This run uses the ASAP7 PDK with modified .lib files. The gates' delay, capacitance and power values were changed, so the results differ from those of the original ASAP7. The other PDK files (.lef, .gds, wire RC) are unchanged.

===== src/rtl/ntt_ctrl.sv =====
// ============================================================================
// Module  : ntt_ctrl
// Brief   : Address/strobe sequencer for a 256-point Kyber NTT/INTT butterfly
//           datapath, with PIPE-delayed write-back addressing.
// Revision: 1.0
// ============================================================================
`default_nettype none

module ntt_ctrl #(
    parameter int MEM_LAT = 1,
    parameter int BF_LAT  = 4
) (
    input  logic       clk,
    input  logic       rst,
    input  logic       i_start,
    input  logic       i_inv,
    output logic       o_busy,
    output logic       o_done,
    output logic [1:0] o_bf_mode,
    output logic       o_rd_en,
    output logic [7:0] o_rd_addr_a,
    output logic [7:0] o_rd_addr_b,
    output logic [6:0] o_tw_addr,
    output logic       o_wr_en,
    output logic [7:0] o_wr_addr_a,
    output logic [7:0] o_wr_addr_b
);

    localparam int PIPE = MEM_LAT + BF_LAT;
    localparam int CW   = $clog2(PIPE + 1);

    typedef enum logic [1:0] {
        S_IDLE  = 2'd0,
        S_ISSUE = 2'd1,
        S_DRAIN = 2'd2,
        S_DONE  = 2'd3
    } state_t;

    state_t          r_state;
    logic            r_inv;
    logic [2:0]      r_l;
    logic [6:0]      r_p;
    logic [CW-1:0]   r_cnt;

    logic            r_dl_en [PIPE];
    logic [7:0]      r_dl_a  [PIPE];
    logic [7:0]      r_dl_b  [PIPE];

    // Packs {addr_a, addr_b, tw} for pair p of layer l.
    function automatic logic [22:0] f_addr(input logic inv, input logic [2:0] l,
                                           input logic [6:0] p);
        logic [2:0] s;
        logic [7:0] len;
        logic [7:0] g;
        logic [7:0] r;
        logic [7:0] j;
        logic [7:0] jb;
        logic [6:0] tw;
        s   = inv ? (l + 3'd1) : (3'd7 - l);
        len = 8'd1 << s;
        g   = {1'b0, p} >> s;
        r   = {1'b0, p} & (len - 8'd1);
        j   = ((g * len) << 1) + r;
        jb  = j + len;
        tw  = inv ? (7'(8'd128 >> l) - 7'd1 - g[6:0]) : (7'(8'd1 << l) + g[6:0]);
        return {j, jb, tw};
    endfunction

    always_ff @(posedge clk) begin
        if (rst) begin
            r_state     <= S_IDLE;
            r_inv       <= 1'b0;
            r_l         <= 3'd0;
            r_p         <= 7'd0;
            r_cnt       <= '0;
            o_busy      <= 1'b0;
            o_done      <= 1'b0;
            o_bf_mode   <= 2'b11;
            o_rd_en     <= 1'b0;
            o_rd_addr_a <= 8'd0;
            o_rd_addr_b <= 8'd0;
            o_tw_addr   <= 7'd0;
        end else begin
            o_done <= 1'b0;
            case (r_state)
                S_IDLE: begin
                    if (i_start) begin
                        r_inv     <= i_inv;
                        r_l       <= 3'd0;
                        r_p       <= 7'd0;
                        r_state   <= S_ISSUE;
                        o_busy    <= 1'b1;
                        o_bf_mode <= {1'b0, i_inv};
                        o_rd_en   <= 1'b1;
                        {o_rd_addr_a, o_rd_addr_b, o_tw_addr} <= f_addr(i_inv, 3'd0, 7'd0);
                    end
                end
                S_ISSUE: begin
                    if (r_p == 7'd127) begin
                        r_state <= S_DRAIN;
                        r_p     <= 7'd0;
                        r_cnt   <= '0;
                        o_rd_en <= 1'b0;
                    end else begin
                        r_p <= r_p + 7'd1;
                        {o_rd_addr_a, o_rd_addr_b, o_tw_addr} <= f_addr(r_inv, r_l, r_p + 7'd1);
                    end
                end
                S_DRAIN: begin
                    // Hold off the next layer until the last write of this one retires.
                    if (r_cnt == CW'(PIPE - 1)) begin
                        if (r_l == 3'd6) begin
                            r_state <= S_DONE;
                            o_done  <= 1'b1;
                        end else begin
                            r_l     <= r_l + 3'd1;
                            r_state <= S_ISSUE;
                            o_rd_en <= 1'b1;
                            {o_rd_addr_a, o_rd_addr_b, o_tw_addr} <= f_addr(r_inv, r_l + 3'd1, 7'd0);
                        end
                    end else begin
                        r_cnt <= r_cnt + CW'(1);
                    end
                end
                S_DONE: begin
                    r_state   <= S_IDLE;
                    o_busy    <= 1'b0;
                    o_bf_mode <= 2'b11;
                end
                default: r_state <= S_IDLE;
            endcase
        end
    end

    always_ff @(posedge clk) begin
        if (rst) begin
            for (int i = 0; i < PIPE; i++) begin
                r_dl_en[i] <= 1'b0;
                r_dl_a[i]  <= 8'd0;
                r_dl_b[i]  <= 8'd0;
            end
        end else begin
            r_dl_en[0] <= o_rd_en;
            r_dl_a[0]  <= o_rd_addr_a;
            r_dl_b[0]  <= o_rd_addr_b;
            for (int i = 1; i < PIPE; i++) begin
                r_dl_en[i] <= r_dl_en[i-1];
                r_dl_a[i]  <= r_dl_a[i-1];
                r_dl_b[i]  <= r_dl_b[i-1];
            end
        end
    end

    assign o_wr_en     = r_dl_en[PIPE-1];
    assign o_wr_addr_a = r_dl_a[PIPE-1];
    assign o_wr_addr_b = r_dl_b[PIPE-1];

endmodule

`default_nettype wire


===== config.mk =====
export PLATFORM = asap7
export DESIGN_NAME = ntt_ctrl
export DESIGN_NICKNAME = d
export VERILOG_FILES = /design/src/rtl/ntt_ctrl.sv
export SDC_FILE = /design/constraint.sdc
export NUM_CORES = 1
export LEC_CHECK = 0
export BUFFER_PORTS_ARGS = -buffer_cell BUFx2_ASAP7_75t_R
export CAP_MARGIN = 20
export CORE_MARGIN = 1
export CORE_UTILIZATION = 40
export CORNER = TC
export CTS_CLUSTER_SIZE = 24
export DETAILED_ROUTE_END_ITERATION = 8
export PLACE_DENSITY = 0.56
export SYNTH_ARGS = -nofsm -noshare
export SYNTH_HDL_FRONTEND = slang
export SYNTH_SLANG_ARGS = --single-unit
export TC_NLDM_LIB_FILES = /design/modified/asap7sc7p5t_AO_RVT_TT_nldm_211120.lib /design/modified/asap7sc7p5t_INVBUF_RVT_TT_nldm_220122.lib /design/modified/asap7sc7p5t_OA_RVT_TT_nldm_211120.lib /design/modified/asap7sc7p5t_SIMPLE_RVT_TT_nldm_211120.lib /design/modified/asap7sc7p5t_SEQ_RVT_TT_nldm_220123.lib

===== constraint.sdc =====
# times in ps, capacitances in fF
create_clock -name clk -period 660 [get_ports clk]
set_input_delay 0 -clock clk [delete_from_list [all_inputs] [get_ports clk]]
set_output_delay 0 -clock clk [all_outputs]
set_load 1 [all_outputs]

===== asap7_excerpts/config.mk =====
# Some lines of asap7/config.mk
# The design's config.mk overrides what is set with ?=.
export DONT_USE_CELLS          = *x1p*_ASAP7* *xp*_ASAP7*
export DONT_USE_CELLS          += SDF* ICG*
export MIN_ROUTING_LAYER       ?= M2
export MIN_CLK_ROUTING_LAYER   ?= M4
export MAX_ROUTING_LAYER       ?= M7

===== asap7_excerpts/tech.lef =====
# Some lines of asap7/lef/asap7_tech_1x_201209.lef
LAYER M2
  TYPE ROUTING ;
  DIRECTION HORIZONTAL ;
  WIDTH 0.018 ;
  PITCH 0.045 0.036 ;
END M2
LAYER M3
  TYPE ROUTING ;
  DIRECTION VERTICAL ;
  PITCH 0.036 ;
  WIDTH 0.018 ;
END M3
LAYER M4
  TYPE ROUTING ;
  DIRECTION HORIZONTAL ;
  PITCH 0.048 ;
  WIDTH 0.024 ;
END M4
LAYER M5
  TYPE ROUTING ;
  DIRECTION VERTICAL ;
  PITCH 0.048 ;
  WIDTH 0.024 ;
END M5
LAYER M6
  TYPE ROUTING ;
  DIRECTION HORIZONTAL ;
  PITCH 0.064 ;
  WIDTH 0.032 ;
END M6
LAYER M7
  TYPE ROUTING ;
  DIRECTION VERTICAL ;
  PITCH 0.064 ;
  WIDTH 0.032 ;
  TYPE ROUTING ;
  DIRECTION VERTICAL ;
END M7
# Some lines of asap7/lef/asap7sc7p5t_28_R_1x_220121a.lef
SITE asap7sc7p5t
  CLASS CORE ;
  SIZE 0.054 BY 0.270 ;
END asap7sc7p5t

===== asap7_excerpts/setRC.tcl =====
# Some lines of asap7/setRC.tcl
# kohm/um and fF/um, for estimates until the routed wires are extracted.
set_layer_rc -layer M2 -resistance 4.62311E-02 -capacitance 1.84542E-01
set_layer_rc -layer M3 -resistance 3.63251E-02 -capacitance 1.53955E-01
set_layer_rc -layer M4 -resistance 2.03083E-02 -capacitance 1.89434E-01
set_layer_rc -layer M5 -resistance 1.93005E-02 -capacitance 1.71593E-01
set_layer_rc -layer M6 -resistance 1.18619E-02 -capacitance 1.76146E-01
set_layer_rc -layer M7 -resistance 1.25311E-02 -capacitance 1.47030E-01
set_wire_rc -signal -resistance 3.23151E-02 -capacitance 1.73323E-01
set_wire_rc -clock -resistance 5.13971E-02 -capacitance 1.44549E-01

===== asap7_excerpts/modified/cells.lib =====
/* modified .lib: these are not the original PDK's values */
/* Excerpt of the modified library that the flow read. Cells: for some kinds of gate, the type with
   the most total area after synthesis (run 1). It also covers part of the worst setup path after
   layout (run 1). Delay tables are given for some arcs of that path, cut to the rows and columns
   near its slews and loads. Where several tables fit an arc's edges, the slowest sets its delay;
   tables that set no delay on this path are left out. The other tables are samples, cut to their
   first index points. All files have the units and conditions of the first. Other cells, attributes
   and tables are omitted. */
/* /design/modified/asap7sc7p5t_AO_RVT_TT_nldm_211120.lib (modified) */
library (asap7sc7p5t_AO_RVT_TT_nldm_211120) {
  delay_model : table_lookup;
  capacitive_load_unit (1,ff);
  leakage_power_unit : "1pW";
  time_unit : "1ps";
  voltage_unit : "1V";
  input_threshold_pct_fall : 50;
  input_threshold_pct_rise : 50;
  nom_voltage : 0.7;
  output_threshold_pct_fall : 50;
  output_threshold_pct_rise : 50;
  slew_lower_threshold_pct_fall : 10;
  slew_lower_threshold_pct_rise : 10;
  slew_upper_threshold_pct_fall : 90;
  slew_upper_threshold_pct_rise : 90;
  lu_table_template (delay_template_7x7_x1) {
    variable_1 : input_net_transition;
    variable_2 : total_output_net_capacitance;
  }
  power_lut_template (power_template_7x7_x1) {
    variable_1 : input_transition_time;
    variable_2 : total_output_net_capacitance;
  }
  cell (AO21x1_ASAP7_75t_R) {
    area : 0.08748;
    leakage_power () {
      value : 111.626;
    }
    pin (Y) {
      direction : output;
      function : "(A1 * A2) + (B)";
      internal_power () {
        related_pin : "B";
        when : "(!A1 * !A2)";
        rise_power (power_template_7x7_x1) {
          index_1 ("5, 10, 20");
          index_2 ("0.72, 1.44, 2.88");
          values ( \
            "0.0747933, 0.0777932, 0.0802493", \
            "0.0717149, 0.0745454, 0.0770917", \
            "0.0686986, 0.0710842, 0.0742975" \
          );
        }
      }
    }
    pin (A1) {
      direction : input;
      capacitance : 0.494862;
      rise_capacitance : 0.494862;
      fall_capacitance : 0.487256;
    }
    pin (A2) {
      direction : input;
      capacitance : 0.507318;
      rise_capacitance : 0.507318;
      fall_capacitance : 0.506953;
    }
    pin (B) {
      direction : input;
      capacitance : 0.507956;
      rise_capacitance : 0.502414;
      fall_capacitance : 0.507956;
    }
  }
  cell (AOI22x1_ASAP7_75t_R) {
    area : 0.1458;
    pin (Y) {
      direction : output;
      function : "(!A1 * !B1) + (!A1 * !B2) + (!A2 * !B1) + (!A2 * !B2)";
      timing () {
        related_pin : "A2";
        timing_sense : negative_unate;
        timing_type : combinational;
        when : "(A1 * !B1 * B2)";
        cell_fall (delay_template_7x7_x1) {
          index_1 ("10, 20");
          index_2 ("1.44, 2.88");
          values ( \
            "14.6738, 19.8886", \
            "18.4417, 23.8772" \
          );
        }
      }
    }
    pin (A1) {
      direction : input;
      capacitance : 0.953412;
      rise_capacitance : 0.953412;
      fall_capacitance : 0.937784;
    }
    pin (A2) {
      direction : input;
      capacitance : 1.07287;
      rise_capacitance : 1.07281;
      fall_capacitance : 1.07287;
    }
    pin (B1) {
      direction : input;
      capacitance : 0.869935;
      rise_capacitance : 0.869935;
      fall_capacitance : 0.869096;
    }
    pin (B2) {
      direction : input;
      capacitance : 0.998002;
      rise_capacitance : 0.985533;
      fall_capacitance : 0.998002;
    }
  }
}
/* /design/modified/asap7sc7p5t_INVBUF_RVT_TT_nldm_220122.lib (modified) */
library (asap7sc7p5t_INVBUF_RVT_TT_nldm_211120) {
  lu_table_template (delay_template_7x7_x1) {
    variable_1 : input_net_transition;
    variable_2 : total_output_net_capacitance;
  }
  cell (BUFx2_ASAP7_75t_R) {
    area : 0.0729;
    leakage_power () {
      value : 204.639;
    }
    pin (Y) {
      direction : output;
      function : "A";
      timing () {
        related_pin : "A";
        timing_sense : positive_unate;
        timing_type : combinational;
        cell_rise (delay_template_7x7_x1) {
          index_1 ("5, 10, 20");
          index_2 ("1.44, 2.88");
          values ( \
            "20.0527, 23.9788", \
            "22.1577, 26.0013", \
            "25.983, 29.8525" \
          );
        }
      }
    }
    pin (A) {
      direction : input;
      capacitance : 0.544965;
      rise_capacitance : 0.544965;
      fall_capacitance : 0.544915;
    }
  }
  cell (INVx1_ASAP7_75t_R) {
    area : 0.04374;
    leakage_power () {
      value : 49.624;
    }
    pin (Y) {
      direction : output;
      function : "!A";
      timing () {
        related_pin : "A";
        timing_sense : negative_unate;
        timing_type : combinational;
        cell_rise (delay_template_7x7_x1) {
          index_1 ("5, 10");
          index_2 ("0.72, 1.44");
          values ( \
            "7.52879, 10.727", \
            "9.4823, 12.6613" \
          );
        }
      }
    }
    pin (A) {
      direction : input;
      capacitance : 0.51454;
      rise_capacitance : 0.51454;
      fall_capacitance : 0.514307;
    }
  }
}
/* /design/modified/asap7sc7p5t_OA_RVT_TT_nldm_211120.lib (modified) */
library (asap7sc7p5t_OA_RVT_TT_nldm_211120) {
  lu_table_template (delay_template_7x7_x1) {
    variable_1 : input_net_transition;
    variable_2 : total_output_net_capacitance;
  }
  cell (OA21x2_ASAP7_75t_R) {
    area : 0.10206;
    leakage_power () {
      value : 252.507;
    }
    pin (Y) {
      direction : output;
      function : "(A1 * B) + (A2 * B)";
    }
    pin (A1) {
      direction : input;
      capacitance : 0.488122;
      rise_capacitance : 0.481488;
      fall_capacitance : 0.488122;
    }
    pin (A2) {
      direction : input;
      capacitance : 0.514704;
      rise_capacitance : 0.513853;
      fall_capacitance : 0.514704;
    }
    pin (B) {
      direction : input;
      capacitance : 0.503936;
      rise_capacitance : 0.503936;
      fall_capacitance : 0.497298;
    }
  }
  cell (OA22x2_ASAP7_75t_R) {
    area : 0.1458;
    pin (Y) {
      direction : output;
      function : "(A1 * B1) + (A1 * B2) + (A2 * B1) + (A2 * B2)";
      timing () {
        related_pin : "B1";
        timing_sense : positive_unate;
        timing_type : combinational;
        when : "(A1 * !A2 * !B2)";
        cell_fall (delay_template_7x7_x1) {
          index_1 ("20, 40, 80");
          index_2 ("1.44, 2.88");
          values ( \
            "36.2914, 40.742", \
            "42.3229, 46.7936", \
            "51.6361, 56.3818" \
          );
        }
      }
    }
    pin (A1) {
      direction : input;
      capacitance : 0.481567;
      rise_capacitance : 0.475708;
      fall_capacitance : 0.481567;
    }
    pin (A2) {
      direction : input;
      capacitance : 0.515559;
      rise_capacitance : 0.515559;
      fall_capacitance : 0.515044;
    }
    pin (B1) {
      direction : input;
      capacitance : 0.440134;
      rise_capacitance : 0.440063;
      fall_capacitance : 0.440134;
    }
    pin (B2) {
      direction : input;
      capacitance : 0.4881;
      rise_capacitance : 0.4881;
      fall_capacitance : 0.482118;
    }
  }
}
/* /design/modified/asap7sc7p5t_SIMPLE_RVT_TT_nldm_211120.lib (modified) */
library (asap7sc7p5t_SIMPLE_RVT_TT_nldm_211120) {
  lu_table_template (delay_template_7x7_x1) {
    variable_1 : input_net_transition;
    variable_2 : total_output_net_capacitance;
  }
  power_lut_template (power_template_7x7_x1) {
    variable_1 : input_transition_time;
    variable_2 : total_output_net_capacitance;
  }
  cell (AND2x2_ASAP7_75t_R) {
    area : 0.08748;
    leakage_power () {
      value : 211.198;
    }
    pin (Y) {
      direction : output;
      function : "(A * B)";
    }
    pin (A) {
      direction : input;
      capacitance : 0.434993;
      rise_capacitance : 0.434993;
      fall_capacitance : 0.423093;
    }
    pin (B) {
      direction : input;
      capacitance : 0.47369;
      rise_capacitance : 0.473422;
      fall_capacitance : 0.47369;
    }
  }
  cell (AND4x2_ASAP7_75t_R) {
    area : 0.11664;
    pin (Y) {
      direction : output;
      function : "(A * B * C * D)";
      timing () {
        related_pin : "C";
        timing_sense : positive_unate;
        timing_type : combinational;
        cell_rise (delay_template_7x7_x1) {
          index_1 ("20, 40");
          index_2 ("1.44, 2.88, 5.76");
          values ( \
            "60.1125, 67.5516, 79.6328", \
            "65.6353, 73.06, 85.0449" \
          );
        }
      }
    }
    pin (A) {
      direction : input;
      capacitance : 0.534692;
      rise_capacitance : 0.533821;
      fall_capacitance : 0.534692;
    }
    pin (B) {
      direction : input;
      capacitance : 0.496039;
      rise_capacitance : 0.496039;
      fall_capacitance : 0.4862;
    }
    pin (C) {
      direction : input;
      capacitance : 0.493815;
      rise_capacitance : 0.493815;
      fall_capacitance : 0.482791;
    }
    pin (D) {
      direction : input;
      capacitance : 0.509234;
      rise_capacitance : 0.509234;
      fall_capacitance : 0.497815;
    }
  }
  cell (NAND2x1_ASAP7_75t_R) {
    area : 0.08748;
    leakage_power () {
      value : 132.291;
    }
    pin (Y) {
      direction : output;
      function : "(!A) + (!B)";
    }
    pin (A) {
      direction : input;
      capacitance : 0.861459;
      rise_capacitance : 0.861459;
      fall_capacitance : 0.829955;
    }
    pin (B) {
      direction : input;
      capacitance : 0.861588;
      rise_capacitance : 0.860293;
      fall_capacitance : 0.861588;
    }
  }
  cell (NAND3x1_ASAP7_75t_R) {
    area : 0.16038;
    pin (Y) {
      direction : output;
      function : "(!A) + (!B) + (!C)";
      timing () {
        related_pin : "B";
        timing_sense : negative_unate;
        timing_type : combinational;
        cell_rise (delay_template_7x7_x1) {
          index_1 ("10, 20");
          index_2 ("0.72, 1.44, 2.88");
          values ( \
            "15.766, 19.2018, 25.8596", \
            "19.8216, 23.2746, 29.8943" \
          );
        }
      }
    }
    pin (A) {
      direction : input;
      capacitance : 1.12541;
      rise_capacitance : 1.12447;
      fall_capacitance : 1.12541;
    }
    pin (B) {
      direction : input;
      capacitance : 1.09649;
      rise_capacitance : 1.09649;
      fall_capacitance : 1.05024;
    }
    pin (C) {
      direction : input;
      capacitance : 1.05096;
      rise_capacitance : 1.05096;
      fall_capacitance : 1.00034;
    }
  }
  cell (NOR2x1_ASAP7_75t_R) {
    area : 0.08748;
    leakage_power () {
      value : 101.758;
    }
    pin (Y) {
      direction : output;
      function : "(!A * !B)";
      timing () {
        related_pin : "A";
        timing_sense : negative_unate;
        timing_type : combinational;
        cell_fall (delay_template_7x7_x1) {
          index_1 ("80, 160");
          index_2 ("5.76, 11.52, 23.04");
          values ( \
            "48.7997, 68.4362, 104.227", \
            "66.342, 92.312, 132.224" \
          );
        }
      }
      internal_power () {
        related_pin : "B";
        rise_power (power_template_7x7_x1) {
          index_1 ("5, 10");
          index_2 ("0.72, 1.44, 2.88");
          values ( \
            "0.123164, 0.125578, 0.127312", \
            "0.119259, 0.122973, 0.124003" \
          );
        }
      }
    }
    pin (A) {
      direction : input;
      capacitance : 1.1015;
      rise_capacitance : 1.06012;
      fall_capacitance : 1.1015;
    }
    pin (B) {
      direction : input;
      capacitance : 1.1189;
      rise_capacitance : 1.1189;
      fall_capacitance : 1.11618;
    }
  }
  cell (OR3x1_ASAP7_75t_R) {
    area : 0.08748;
    leakage_power () {
      value : 168.925;
    }
    pin (Y) {
      direction : output;
      function : "(A) + (B) + (C)";
      timing () {
        related_pin : "C";
        timing_sense : positive_unate;
        timing_type : combinational;
        cell_fall (delay_template_7x7_x1) {
          index_1 ("20, 40, 80, 160");
          index_2 ("2.88, 5.76");
          values ( \
            "43.1207, 54.0345", \
            "47.1109, 57.9939", \
            "53.0913, 64.1634", \
            "62.0149, 73.4963" \
          );
        }
      }
    }
    pin (A) {
      direction : input;
      capacitance : 0.496868;
      rise_capacitance : 0.496868;
      fall_capacitance : 0.495106;
    }
    pin (B) {
      direction : input;
      capacitance : 0.464572;
      rise_capacitance : 0.455064;
      fall_capacitance : 0.464572;
    }
    pin (C) {
      direction : input;
      capacitance : 0.464812;
      rise_capacitance : 0.454417;
      fall_capacitance : 0.464812;
    }
  }
  cell (XNOR2x2_ASAP7_75t_R) {
    area : 0.16038;
    leakage_power () {
      value : 295.671;
    }
    pin (Y) {
      direction : output;
      function : "(A * B) + (!A * !B)";
      timing () {
        related_pin : "A";
        timing_sense : positive_unate;
        timing_type : combinational;
        when : "B";
        cell_rise (delay_template_7x7_x1) {
          index_1 ("5, 10");
          index_2 ("1.44, 2.88, 5.76");
          values ( \
            "21.0035, 24.5481, 30.6354", \
            "22.1109, 25.655, 31.7435" \
          );
        }
      }
    }
    pin (A) {
      direction : input;
      capacitance : 0.739218;
      rise_capacitance : 0.735979;
      fall_capacitance : 0.739218;
    }
    pin (B) {
      direction : input;
      capacitance : 0.714664;
      rise_capacitance : 0.714664;
      fall_capacitance : 0.635185;
    }
  }
}
/* /design/modified/asap7sc7p5t_SEQ_RVT_TT_nldm_220123.lib (modified) */
library (asap7sc7p5t_SEQ_RVT_TT_nldm_220123) {
  lu_table_template (delay_template_7x7) {
    variable_1 : input_net_transition;
    variable_2 : total_output_net_capacitance;
  }
  power_lut_template (passive_power_template_7x1) {
    variable_1 : input_transition_time;
  }
  cell (DFFHQNx1_ASAP7_75t_R) {
    area : 0.2916;
    leakage_power () {
      value : 282.577;
    }
    pin (QN) {
      direction : output;
      function : "IQN";
      timing () {
        related_pin : "CLK";
        timing_sense : non_unate;
        timing_type : rising_edge;
        cell_rise (delay_template_7x7) {
          index_1 ("10, 20");
          index_2 ("5.76, 11.52");
          values ( \
            "96.4063, 126.895", \
            "100.612, 131.1" \
          );
        }
      }
    }
    pin (CLK) {
      direction : input;
      capacitance : 0.488978;
      rise_capacitance : 0.488701;
      fall_capacitance : 0.488978;
      internal_power () {
        when : "(!D * !QN)";
        fall_power (passive_power_template_7x1) {
          index_1 ("5, 10");
          values ( \
            "0.309872, 0.308019" \
          );
        }
      }
    }
    pin (D) {
      direction : input;
      capacitance : 0.575587;
      rise_capacitance : 0.575587;
      fall_capacitance : 0.572377;
    }
    ff (IQN,IQNN) {
      clocked_on : "CLK";
      next_state : "!D";
    }
  }
}

Results with the modified .lib:
# == Word-level counts from Yosys, hierarchy flattened ==
# Memory sizes are Yosys's and may differ from the RTL's.
# Index checks and enable logic that the tools add are counted.
# totals
memories,3
output_inout_bits,45
ram_bits,85
ff_bits,44
elab_cells,155
inputBits,4
# op_classes
n_eq_ne,12
n_bitwise,18
mul,3
addsub,19
n_reduce_logical,15
n_shift,10
n_mux,63
# mem_list
name,words,word_bits,read_ports,rd_clocked_by_memory_dff,wr,line_no,rtl
r_dl_a,5,8,5,0,5,46,logic [7:0] r_dl_a [PIPE];
r_dl_b,5,8,5,0,5,47,logic [7:0] r_dl_b [PIPE];
r_dl_en,5,1,5,0,5,45,logic r_dl_en [PIPE];
# op_table
op,n
two-way mux 8 bit,18
two-way mux 7 bit,9
one-hot mux 8 bit (3 select lines),2
adder 8 bit,4
multiplier 8 x 8 -> 7 bit,3
two-way mux 3 bit,8
<< shifter 1 x 3 -> 8 bit (first input constant),3
one-hot mux 7 bit (3 select lines),1
>> shifter 1 x 3 -> 8 bit (first input constant),2
>> shifter 8 x 3 -> 7 bit (first input constant),2
OR 1 bit,15
adder 7 bit,2
one-hot mux 7 bit (2 select lines),1
<< shifter 1 x 3 -> 7 bit (first input constant),2
subtractor 7 x 1 -> 7 bit (second input constant),2
subtractor 7 bit,2
two-way mux 1 bit,13
inequality test 2 bit (second input constant),6
one-hot mux 3 bit (2 select lines),2
two-way mux 2 bit,5
AND reduction 5 bit,2
adder 3 x 1 -> 3 bit (second input constant),3
AND 7 x 8 -> 8 bit,1
one-hot mux 2 bit (4 select lines),1
other kinds (21),31

# == Depth between registers and ports, before layout ==
# Gate-level depths: netlist (run 1).
# logic_depth
ltp_word,9
depth_mapped,12
ltp_nobuf,9

# == Worst setup path before layout (run 1) ==
# OpenSTA, ideal clock, no wires.
# synth_path
path_kind,register to register
start,register r_p[2]
end,register o_tw_addr[6]
n_path_buf,2
stages_incl_launch_ff,12
slack_ps,160.2
setup_time_ps,27.9
required_time_ps,632.1
t_arrival_ps,472.0
synth_period_minus_slack_ps,499.8
path_cell_list,DFFHQNx1 > BUFx6f > OR5x1 > BUFx6f > NAND3x2 > AND5x1 > AO222x2 > AOI211x1 > AOI22x1 > OA22x2 > OR4x1 > AND4x2
# synth_between
elab_chain_len,6
elab_cells_between_ends,10
cone_classes,3 x add/sub; 2 x eq/ne; 1 x shift; 3 x mux; 1 x reduce/logical
# synth_lines
element,line_no,rtl
"start, declared",42,logic [6:0] r_p;
"start signal, assigned",105,r_p <= r_p + 7'd1;
adder 7 x 1 -> 7 bit,106,"{o_rd_addr_a, o_rd_addr_b, o_tw_addr} <= f_addr(r_inv, r_l, r_p + 7'd1);"
>> shifter 7 x 3 -> 8 bit,61,"g = {1'b0, p} >> s;"
adder 7 bit or subtractor 7 bit (tied branches),65,tw = inv ? (7'(8'd128 >> l) - 7'd1 - g[6:0]) : (7'(8'd1 << l) + g[6:0]);
two-way mux 7 bit,65,
two-way mux 7 bit,99,if (r_p == 7'd127) begin
one-hot mux 7 bit (3 select lines),85,case (r_state)
"end signal, assigned",95,"{o_rd_addr_a, o_rd_addr_b, o_tw_addr} <= f_addr(i_inv, 3'd0, 7'd0);"
"end signal, assigned",106,
"end signal, assigned",119,"{o_rd_addr_a, o_rd_addr_b, o_tw_addr} <= f_addr(r_inv, r_l + 3'd1, 7'd0);"
"end, declared",23,"output logic [6:0] o_tw_addr,"
# Several ways; a longest one is shown, not always the timed one. The select of a mux whose other input is x is not followed.
# A chain may end at the register's enable or synchronous reset.

# == Worst setup path after layout (run 1) ==
# layout_path
start,register r_l[0]
end,register o_tw_addr[6]
# layout_between
elab_chain_len,9
elab_cells_between_ends,27
cone_classes,10 x add/sub; 2 x eq/ne; 6 x shift; 8 x mux; 1 x reduce/logical
# layout_lines
element,line_no,rtl
"start, declared",41,logic [2:0] r_l;
"start signal, assigned",116,r_l <= r_l + 3'd1;
branches (longest 9 deep; another with subtractor 7 x 1 -> 7 bit),--,
# Several ways; the timed one is not identified. The select of a mux whose other input is x is not followed.

# == Cells and area after synthesis (run 1), for the excerpt's cell types ==
# synth_cells_by_type
lib_cell,n,area_um2
DFFHQNx1,129,37.616
NOR2x1,107,9.360
AO21x1,45,3.937
OA21x2,36,3.674
BUFx2,48,3.499
INVx1,65,2.843
AND2x2,30,2.624
NAND2x1,30,2.624
OR3x1,25,2.187
XNOR2x2,10,1.604
NAND3x1,6,0.962
AOI22x1,3,0.437
AND4x2,2,0.233
OA22x2,1,0.146
other types (31),144,18.035
total,681,89.784

# == Slew, load and delay along the final worst setup path (run 1) ==
# Loads are pin plus wire capacitance. Wire resistance can move a delay away from a plain table lookup.
# layout_path_start
path_kind,register to register
launch_clk_at_ps,100.1
# layout_arcs
lib_cell,arc,edge_in_out,input_wire_delay_ps,in_slew_ps,output_load_fF,arc_delay_ps,out_arrival_ps
DFFHQNx1,CLK -> QN,rise -> rise,0.0,19.3,10.10,122.7,222.8
NOR2x1,A -> Y,rise -> fall,0.5,131.0,6.07,61.0,284.3
OR3x1,C -> Y,fall -> fall,0.4,69.5,4.45,57.4,342.0
NAND2x1,B -> Y,fall -> rise,0.3,41.4,10.54,68.8,411.1
AO211x2,C -> Y,rise -> rise,0.5,118.4,3.66,65.7,477.4
OA211x2,B -> Y,rise -> rise,0.2,30.0,1.27,39.2,516.8
AOI22x1,A2 -> Y,rise -> fall,0.1,19.4,1.48,18.3,535.2
OA22x2,B1 -> Y,fall -> fall,0.1,27.1,1.89,39.8,575.1
NAND3x1,B -> Y,fall -> rise,0.1,19.4,0.69,19.4,594.7
AND4x2,C -> Y,rise -> rise,0.1,22.5,0.62,56.6,651.3
# layout_path_end
t_arrival_ps,651.3
required_time_ps,742.0
slack_ps,90.7

Results with the modified .lib:
==> impl_metrics.csv, run 1 <==
group,metric,value,unit
job,cap_violations,0,
synth,top_cells_by_area_synth,"DFFHQNx1, NOR2x1, AO21x1, OA21x2, BUFx2",
synth,synth.yosys.warnings,4,
synth,synth_seq_cells,129,
setup_path,cp_slowest_cell,"DFFHQNx1",
synth,seq_total_area_yosys,0.419,
pwr,cell_internal_pwr,0.222,mW
clock_network,worstSkewPairLatency,104,ps
drt,drt_drc_violations_left,0,
place,quantity_of_i_o_buffers_inserted_on_ports,48,
global_routing,grt_first_pass_wirelength,2710,microns
clock_network,cts.repair_timing.setup_buffer_count,0,
synth,synth.net_count,685,
clock_network,clock_tree.htree_level_count,4,
clock_network,cts_buffers,17,
drt,routed-via-count,5799,
die,die_w,17.0,microns
synth,async_reset_ff_frac,0,
sta,finalCritPeriodShare,0.863,
drt,m3WireLength,847,microns
pwr,worst_ir_drop_vdd,1160,uV
setup_path,criticalPathCategory,"reg2reg",
status,violations,"negative hold slack",
drt,wl_m2,676,microns
sta,layout_min_cycle_time,569,ps
min_path,hp-class,"in2reg",
synth,syn_inst,681,
global_routing,grt_overflow,0,
place,placed_cells,786,
die,floorplan.rows,55,
drt,postRouteAntennaNets,0,
setup_path,cp_data_arrival_time,651,ps
synth,yosys.cell_types.count,45,
drt,viasPerCell,7.02,
die,num_io_pins,49,
synth,ys.flop_type,"DFFHQNx1",
setup_path,cpPeakStageDelay,123,ps
setup_path,startpoint_type,"flop",
drt,routed-wl-m4,147,microns
clock_network,cts_root_buf,"BUFx4",
sta,setup_viol,0,
sta,final-max-slew-violation-count,0,
cells_and_area,post_route_cells_drive_above_1_share,0.313,
cells_and_area,layoutNonFillerInstCount,826,
clock_network,clkTransAtPathRegs,19,ps
global_routing,grtUsageTotal,0.0742,
status,run_status,"finished with violations",
setup_path,critical_path.cell_chain,"NOR2x1 > OR3x1 > NAND2x1 > AO211x2 > OA211x2 > AOI22x1 > OA22x2 > NAND3x1 > AND4x2",
pwr,flop_pwr_share,0.366,
clock_network,ctsResizeCount,0,
place,dpl.hpwl,1190,microns
cells_and_area,finalNetCount,707,
pwr,power_switching,0.140,mW
die,die_h,17.0,microns
pwr,power_frac_clock,0.519,
cells_and_area,fin_util,0.444,
die,floorplan.die_area,288,sq um
synth,synthesis.area,89.8,sq um
setup_path,critical_path_peak_fanout,14,
drt,drt_first_iter_violations,169,
global_routing,vias_in_the_first_global_route,5278,
clock_network,clockBufferDepth,2,
pwr,comb_power_share,0.115,
pwr,p_leak,114,nW
setup_path,total_buffers_and_inverters_traversed_by_the_critical_path,0,
sta,fmaxAchievable,1760,MHz
synth,post_synth.cell_area_avg,0.132,sq um
die,initial_core_util,0.406,
sta,whs,-0.763,ps
clock_network,clock_tree_from_tritoncts,"built",
sta,timing_hold_violations_final,2,
sta,max_slew_margin,0.255,
sta,worstMarginPinSlew,238,ps
synth,yosysTopAreaCellShare,0.419,
setup_path,crit_path_end_kind,"flop",
pwr,powerDensity,3680,mW/mm^2
synth,synthTopCellsByCount,"DFFHQNx1, NOR2x1, INVx1",
sta,fin_skew,9.20,ps
setup_path,worstPathRequired,742,ps
synth,synth.most_common_cell,"DFFHQNx1",
cells_and_area,antenna_fix_cells,0,
global_routing,grt_start_max_net_pins,50,
pwr,switching_share,0.387,
setup_path,cpLargestDelayFamily,"simple AND/OR/NAND/NOR gates",
drt,drt-wirelength-per-cell,2.08,microns
sta,totalNegativeSetupSlack,0,ps
clock_network,clock_sinks,129,
sta,grt_setup_unrepaired,"no",
cells_and_area,area_growth_syn_to_layout,9.35,%
place,gp_routability_congestion,0.621,
drt,firstDrtPassIters,4,
drt,wirelength,1710,microns
die,placeable_core_region,221,sq um
synth,synthDominantAreaCellType,"DFFHQNx1",
## registers in the layout, summed over array words and instances (netlist names)
| name | cells |
|---|---|
| o_bf_mode | 2 |
| o_busy | 1 |
| o_done | 1 |
| o_rd_addr_a | 8 |
| o_rd_addr_b | 8 |
| o_rd_en | 1 |
| o_tw_addr | 7 |
| r_cnt | 3 |
| r_dl_a | 40 |
| r_dl_b | 40 |
| r_dl_en | 5 |
| r_inv | 1 |
| r_l | 3 |
| r_p | 7 |
| r_state | 2 |
## per-stage QoR
| step | setup WS (ps) | power [mW] | area [sq um] | hold WS [ps] |
|---|---|---|---|---|
| 2_1_floorplan | 160 | 0.171 | 89.8 | 15.7 |
| 4_1_cts | 101 | 0.366 | 98.2 | 2.08 |
| 6_report | 90.7 | 0.361 | 98.2 | -0.763 |
| 3_5_place_dp | 103 | 0.178 | 92.0 | 56.0 |
| 5_1_grt | 78.8 | 0.375 | 98.2 | 2.68 |
| 3_3_place_gp | 112 | 0.178 | 92.0 | 55.1 |
## cell type report
cell class                 count  area [sq um]
inverter                      66          2.90
clock inverter                15          2.20
timing repair buffer          69          5.25
tap                          110          3.21
sequential                   129          37.6
multi-input combinational    420          43.6
clock buffer                  17          3.37
fill                        1094           123
## worst paths after layout
| kind | from | end | slack (ps) | depth (start not counted) |
|---|---|---|---|---|
| setup / recovery | r_l[0] | o_tw_addr[6] | 91 | 9 |
| hold / removal | rst | r_dl_a[0][18] | -0.8 | 4 |
| setup reg to reg | r_l[0] | o_tw_addr[6] | 91 | 9 |
| hold reg to reg | r_dl_a[0][19] | r_dl_a[0][27] | 55 | 1 |
## power groups by stage
stage	sequential (mW)	combinational (mW)	clock [mW]
final	0.132	0.0417	0.188
after global routing	0.132	0.0442	0.199
after CTS	0.132	0.0420	0.192
after detailed placement	0.137	0.0413	0
after global placement	0.137	0.0412	0
after floorplan	0.136	0.0351	0
## layer usage
| layer | share of wire | GRT usage | vias up |
|---|---|---|---|
| M7 | 0 | 0 | - |
| M6 | 0 | 0 | 0 |
| M5 | 0.025 | 0.0208 | 0 |
| M4 | 0.086 | 0.0220 | 56 |
| M3 | 0.49 | 0.148 | 304 |
| M2 | 0.39 | 0.171 | 3140 |
| M1 | - | - | 2299 |
## kinds of logic (layout without fill, tap and decap cells)
group                     after synthesis  in the layout  synth area share
DFF                                   129            129             0.419
AOI/OAI and AO/OA                     166            166             0.214
and+or+nand+nor                       238            238             0.244
buffers and inverters                 132            167            0.0950
xor gates and xnor gates               16             16            0.0287
## cell usage in the layout, fill, tap and decap left out, types with 6 or more instances in the layout
cell type / count
AND2x2: 30
AND3x1: 18
AO21x1: 45
AO32x1: 15
AOI21x1: 9
BUFx10: 16
BUFx2: 55
BUFx3: 13
DFFHQNx1: 129
INVx1: 66
NAND2x1: 30
NAND3x1: 6
NOR2x1: 107
OA211x2: 18
OA21x2: 36
OAI21x1: 11
OAI22x1: 6
OR3x1: 25
XNOR2x2: 10
## repair_timing
item | 4_1_cts | 5_1_grt
endpoints found under the hold margin | 29 | 0
endpoints found under the setup margin | 0 | 0
hold buffers | 8 | 0
## worst reg2reg max path, stage delays in order (launching register included)
cell,delay (ps)
DFFHQNx1,123
NOR2x1,62
OR3x1,58
NAND2x1,69
AO211x2,66
OA211x2,39
AOI22x1,18
OA22x2,40
NAND3x1,20
AND4x2,57
Note: power is estimated with default switching activity, not from simulation.
==> run 2, diff against run 1 <==
Settings changed: CORE_UTILIZATION 40 to 50, PLACE_DENSITY 0.56 to 0.67.
Results with the modified .lib:
==> run 2 against run 1 <==
- the run now ends clean
- via count is 1.1% higher
- critical path depth stayed put
- clock-buffer cell count did not move
- core utilization rose by 11 points
- non-clock buffer count fell by 1
- fmax up 1.0%
- clock power about the same
- clock skew decreased by 1.9 ps
- register-to-register slack improved by 6 ps
- final area down 0.19%
- critical endpoint unchanged
- largest power group unchanged
- highest routed layer unchanged
==> impl_metrics.csv, run 2 (same netlist as run 1, synthesis figures left out) <==
group,metric,value,unit
status,run_status,"finished, final reports clean",
sta,whs,7.72,ps
pwr,power,0.360,mW
die,num_io_pins,49,
die,floorplan.rows,49,
setup_path,critical_path.reg2reg.startpoint,"r_l[1]",
die,initial_core_util,0.509,
drt,wl_m2,604,microns
setup_path,r2r_end,"o_tw_addr[6]",
pwr,power_switching,0.138,mW
pwr,comb_power_share,0.116,
global_routing,grt_start_max_net_pins,82,
cells_and_area,post_route_cells_drive_above_1_share,0.313,
clock_network,cts_buffers,17,
pwr,worst_ir_drop_vdd,1500,uV
drt,drt-wirelength-per-cell,2.01,microns
drt,m3WireLength,840,microns
sta,setup_viol,0,
sta,finalCritPeriodShare,0.854,
sta,max_slew_margin,0.164,
setup_path,worstPathRequired,741,ps
min_path,hp-start,"i_inv",
drt,routed-wl-m4,122,microns
clock_network,clock_tree_from_tritoncts,"built",
clock_network,clock_sinks,129,
min_path,min_delay_worst_endpoint,"r_inv",
cells_and_area,reg.largest.list,"r_dl_a x40, r_dl_b x40",
clock_network,clockBufferDepth,2,
place,placed_cell_area,91.6,sq um
place,placed_cells,772,
sta,timing_hold_violations_final,0,
setup_path,criticalPathCategory,"reg2reg",
cells_and_area,area_growth_syn_to_layout,9.14,%
setup_path,cp_data_arrival_time,645,ps
drt,viasPerCell,7.21,
setup_path,worst_r2r_path_depth,9,
die,floorplan.die_area,237,sq um
pwr,p_leak,114,nW
clock_network,cts.repair_timing.setup_buffer_count,0,
cells_and_area,antenna_fix_cells,0,
pwr,switching_share,0.384,
sta,layout_min_cycle_time,564,ps
global_routing,grt_first_pass_wirelength,2580,microns
min_path,hp-class,"in2reg",
clock_network,worstSkewPairLatency,102,ps
cells_and_area,most-common-layout-cells,"DFFHQNx1, NOR2x1, INVx1",
setup_path,setup.reg_to_reg.worst_slack,96,ps
setup_path,critical_path_peak_fanout,14,
sta,fmaxAchievable,1770,MHz
place,gp_routability_congestion,0.661,
drt,postRouteAntennaNets,0,
place,quantity_of_i_o_buffers_inserted_on_ports,48,
global_routing,vias_in_the_first_global_route,5309,
sta,fin_skew,7.30,ps
die,die_w,15.4,microns
cells_and_area,layout_commonest_cell,"DFFHQNx1",
cells_and_area,layoutNonFillerInstCount,813,
clock_network,clock_tree.htree_level_count,4,
clock_network,cts_root_buf,"BUFx4",
drt,wirelength,1640,microns
clock_network,clkTransAtPathRegs,19,ps
place,dpl.hpwl,1160,microns
drt,drt_drc_violations_left,0,
sta,totalNegativeSetupSlack,0,ps
sta,worstMarginPinSlew,268,ps
drt,routed-via-count,5865,
pwr,powerDensity,3670,mW/mm^2
die,die_h,15.4,microns
global_routing,grtUsageTotal,0.0840,
min_path,worst_hold_path.num_cells,6,
drt,firstDrtPassIters,4,
die,placeable_core_region,176,sq um
pwr,power_frac_clock,0.516,
pwr,flop_pwr_share,0.368,
sta,final-max-slew-violation-count,0,
sta,grt_setup_unrepaired,"no",
job,cap_violations,0,
setup_path,startpoint_type,"flop",
global_routing,grt_overflow,0,
pwr,cell_internal_pwr,0.221,mW
setup_path,crit_path_end_kind,"flop",
cells_and_area,final_cell_area,98.0,sq um
cells_and_area,finalNetCount,706,
drt,drt_first_iter_violations,119,
-- run 2: changes by cell type in the layout (fill, tap and decap cells not counted), sizes merged --
cell     before  now
BUF          86   85
CKINVDC       3    4
INV          78   77
-- run 2: cell type report --
| type | count | area (sq um) |
|---|---|---|
| Clock buffer | 17 | 3.37 |
| Clock inverter | 15 | 2.41 |
| Fill cell | 903 | 78.5 |
| Inverter | 66 | 2.90 |
| Multi-Input combinational cell | 420 | 43.6 |
| Sequential cell | 129 | 37.6 |
| Tap cell | 98 | 2.86 |
| Timing Repair Buffer | 68 | 5.21 |
-- run 2: worst max path at each step --
stage | slack, ps | from | end | cells past startpoint
after detailed placement | 108 | r_p[3] | o_tw_addr[6] | 9
after CTS | 111 | r_l[1] | o_tw_addr[6] | 9
final | 96 | r_l[1] | o_tw_addr[6] | 9
after floorplan | 160 | r_p[2] | o_tw_addr[6] | 11
after global placement | 114 | r_p[3] | o_tw_addr[6] | 9
after global routing | 86 | r_l[1] | o_tw_addr[6] | 9
-- run 2: per-stage QoR --
stage	utilization	worst slack, ps
final	0.555	96.5
after global routing	0.555	86.0
after CTS	0.555	111
after detailed placement	0.519	108
after global placement	0.519	114
after floorplan	-	160
-- run 2: timing repair --
| action | in CTS | in global routing |
|---|---|---|
| hold endpoints to repair | 25 | 0 |
| hold buffers | 9 | 0 |
| gates resized for setup | 0 | 0 |
-- run 2: layer usage --
layer | up-vias | part of all wire | GRT usage
M1 | 2297 | - | -
M2 | 3154 | 0.37 | 0.178
M3 | 343 | 0.51 | 0.176
M4 | 71 | 0.074 | 0.0217
M5 | 0 | 0.043 | 0.0329
M6 | 0 | 0 | 0
M7 | - | 0 | 0
-- run 2: worst max-delay path, stage by stage (launching register included) --
cell      delay [ps]
DFFHQNx1         123
NOR2x1            56
OR3x1             57
NAND2x1           67
AO211x2           65
OA211x2           39
AOI22x1           18
OA22x2            40
NAND3x1           19
AND4x2            57
-- run 2: power groups by stage --
stage	logic, mW	clock network (mW)	registers [mW]
2_1_floorplan	0.0351	0	0.136
3_3_place_gp	0.0407	0	0.137
3_5_place_dp	0.0409	0	0.137
4_1_cts	0.0417	0.188	0.132
5_1_grt	0.0439	0.196	0.132
6_report	0.0419	0.186	0.132
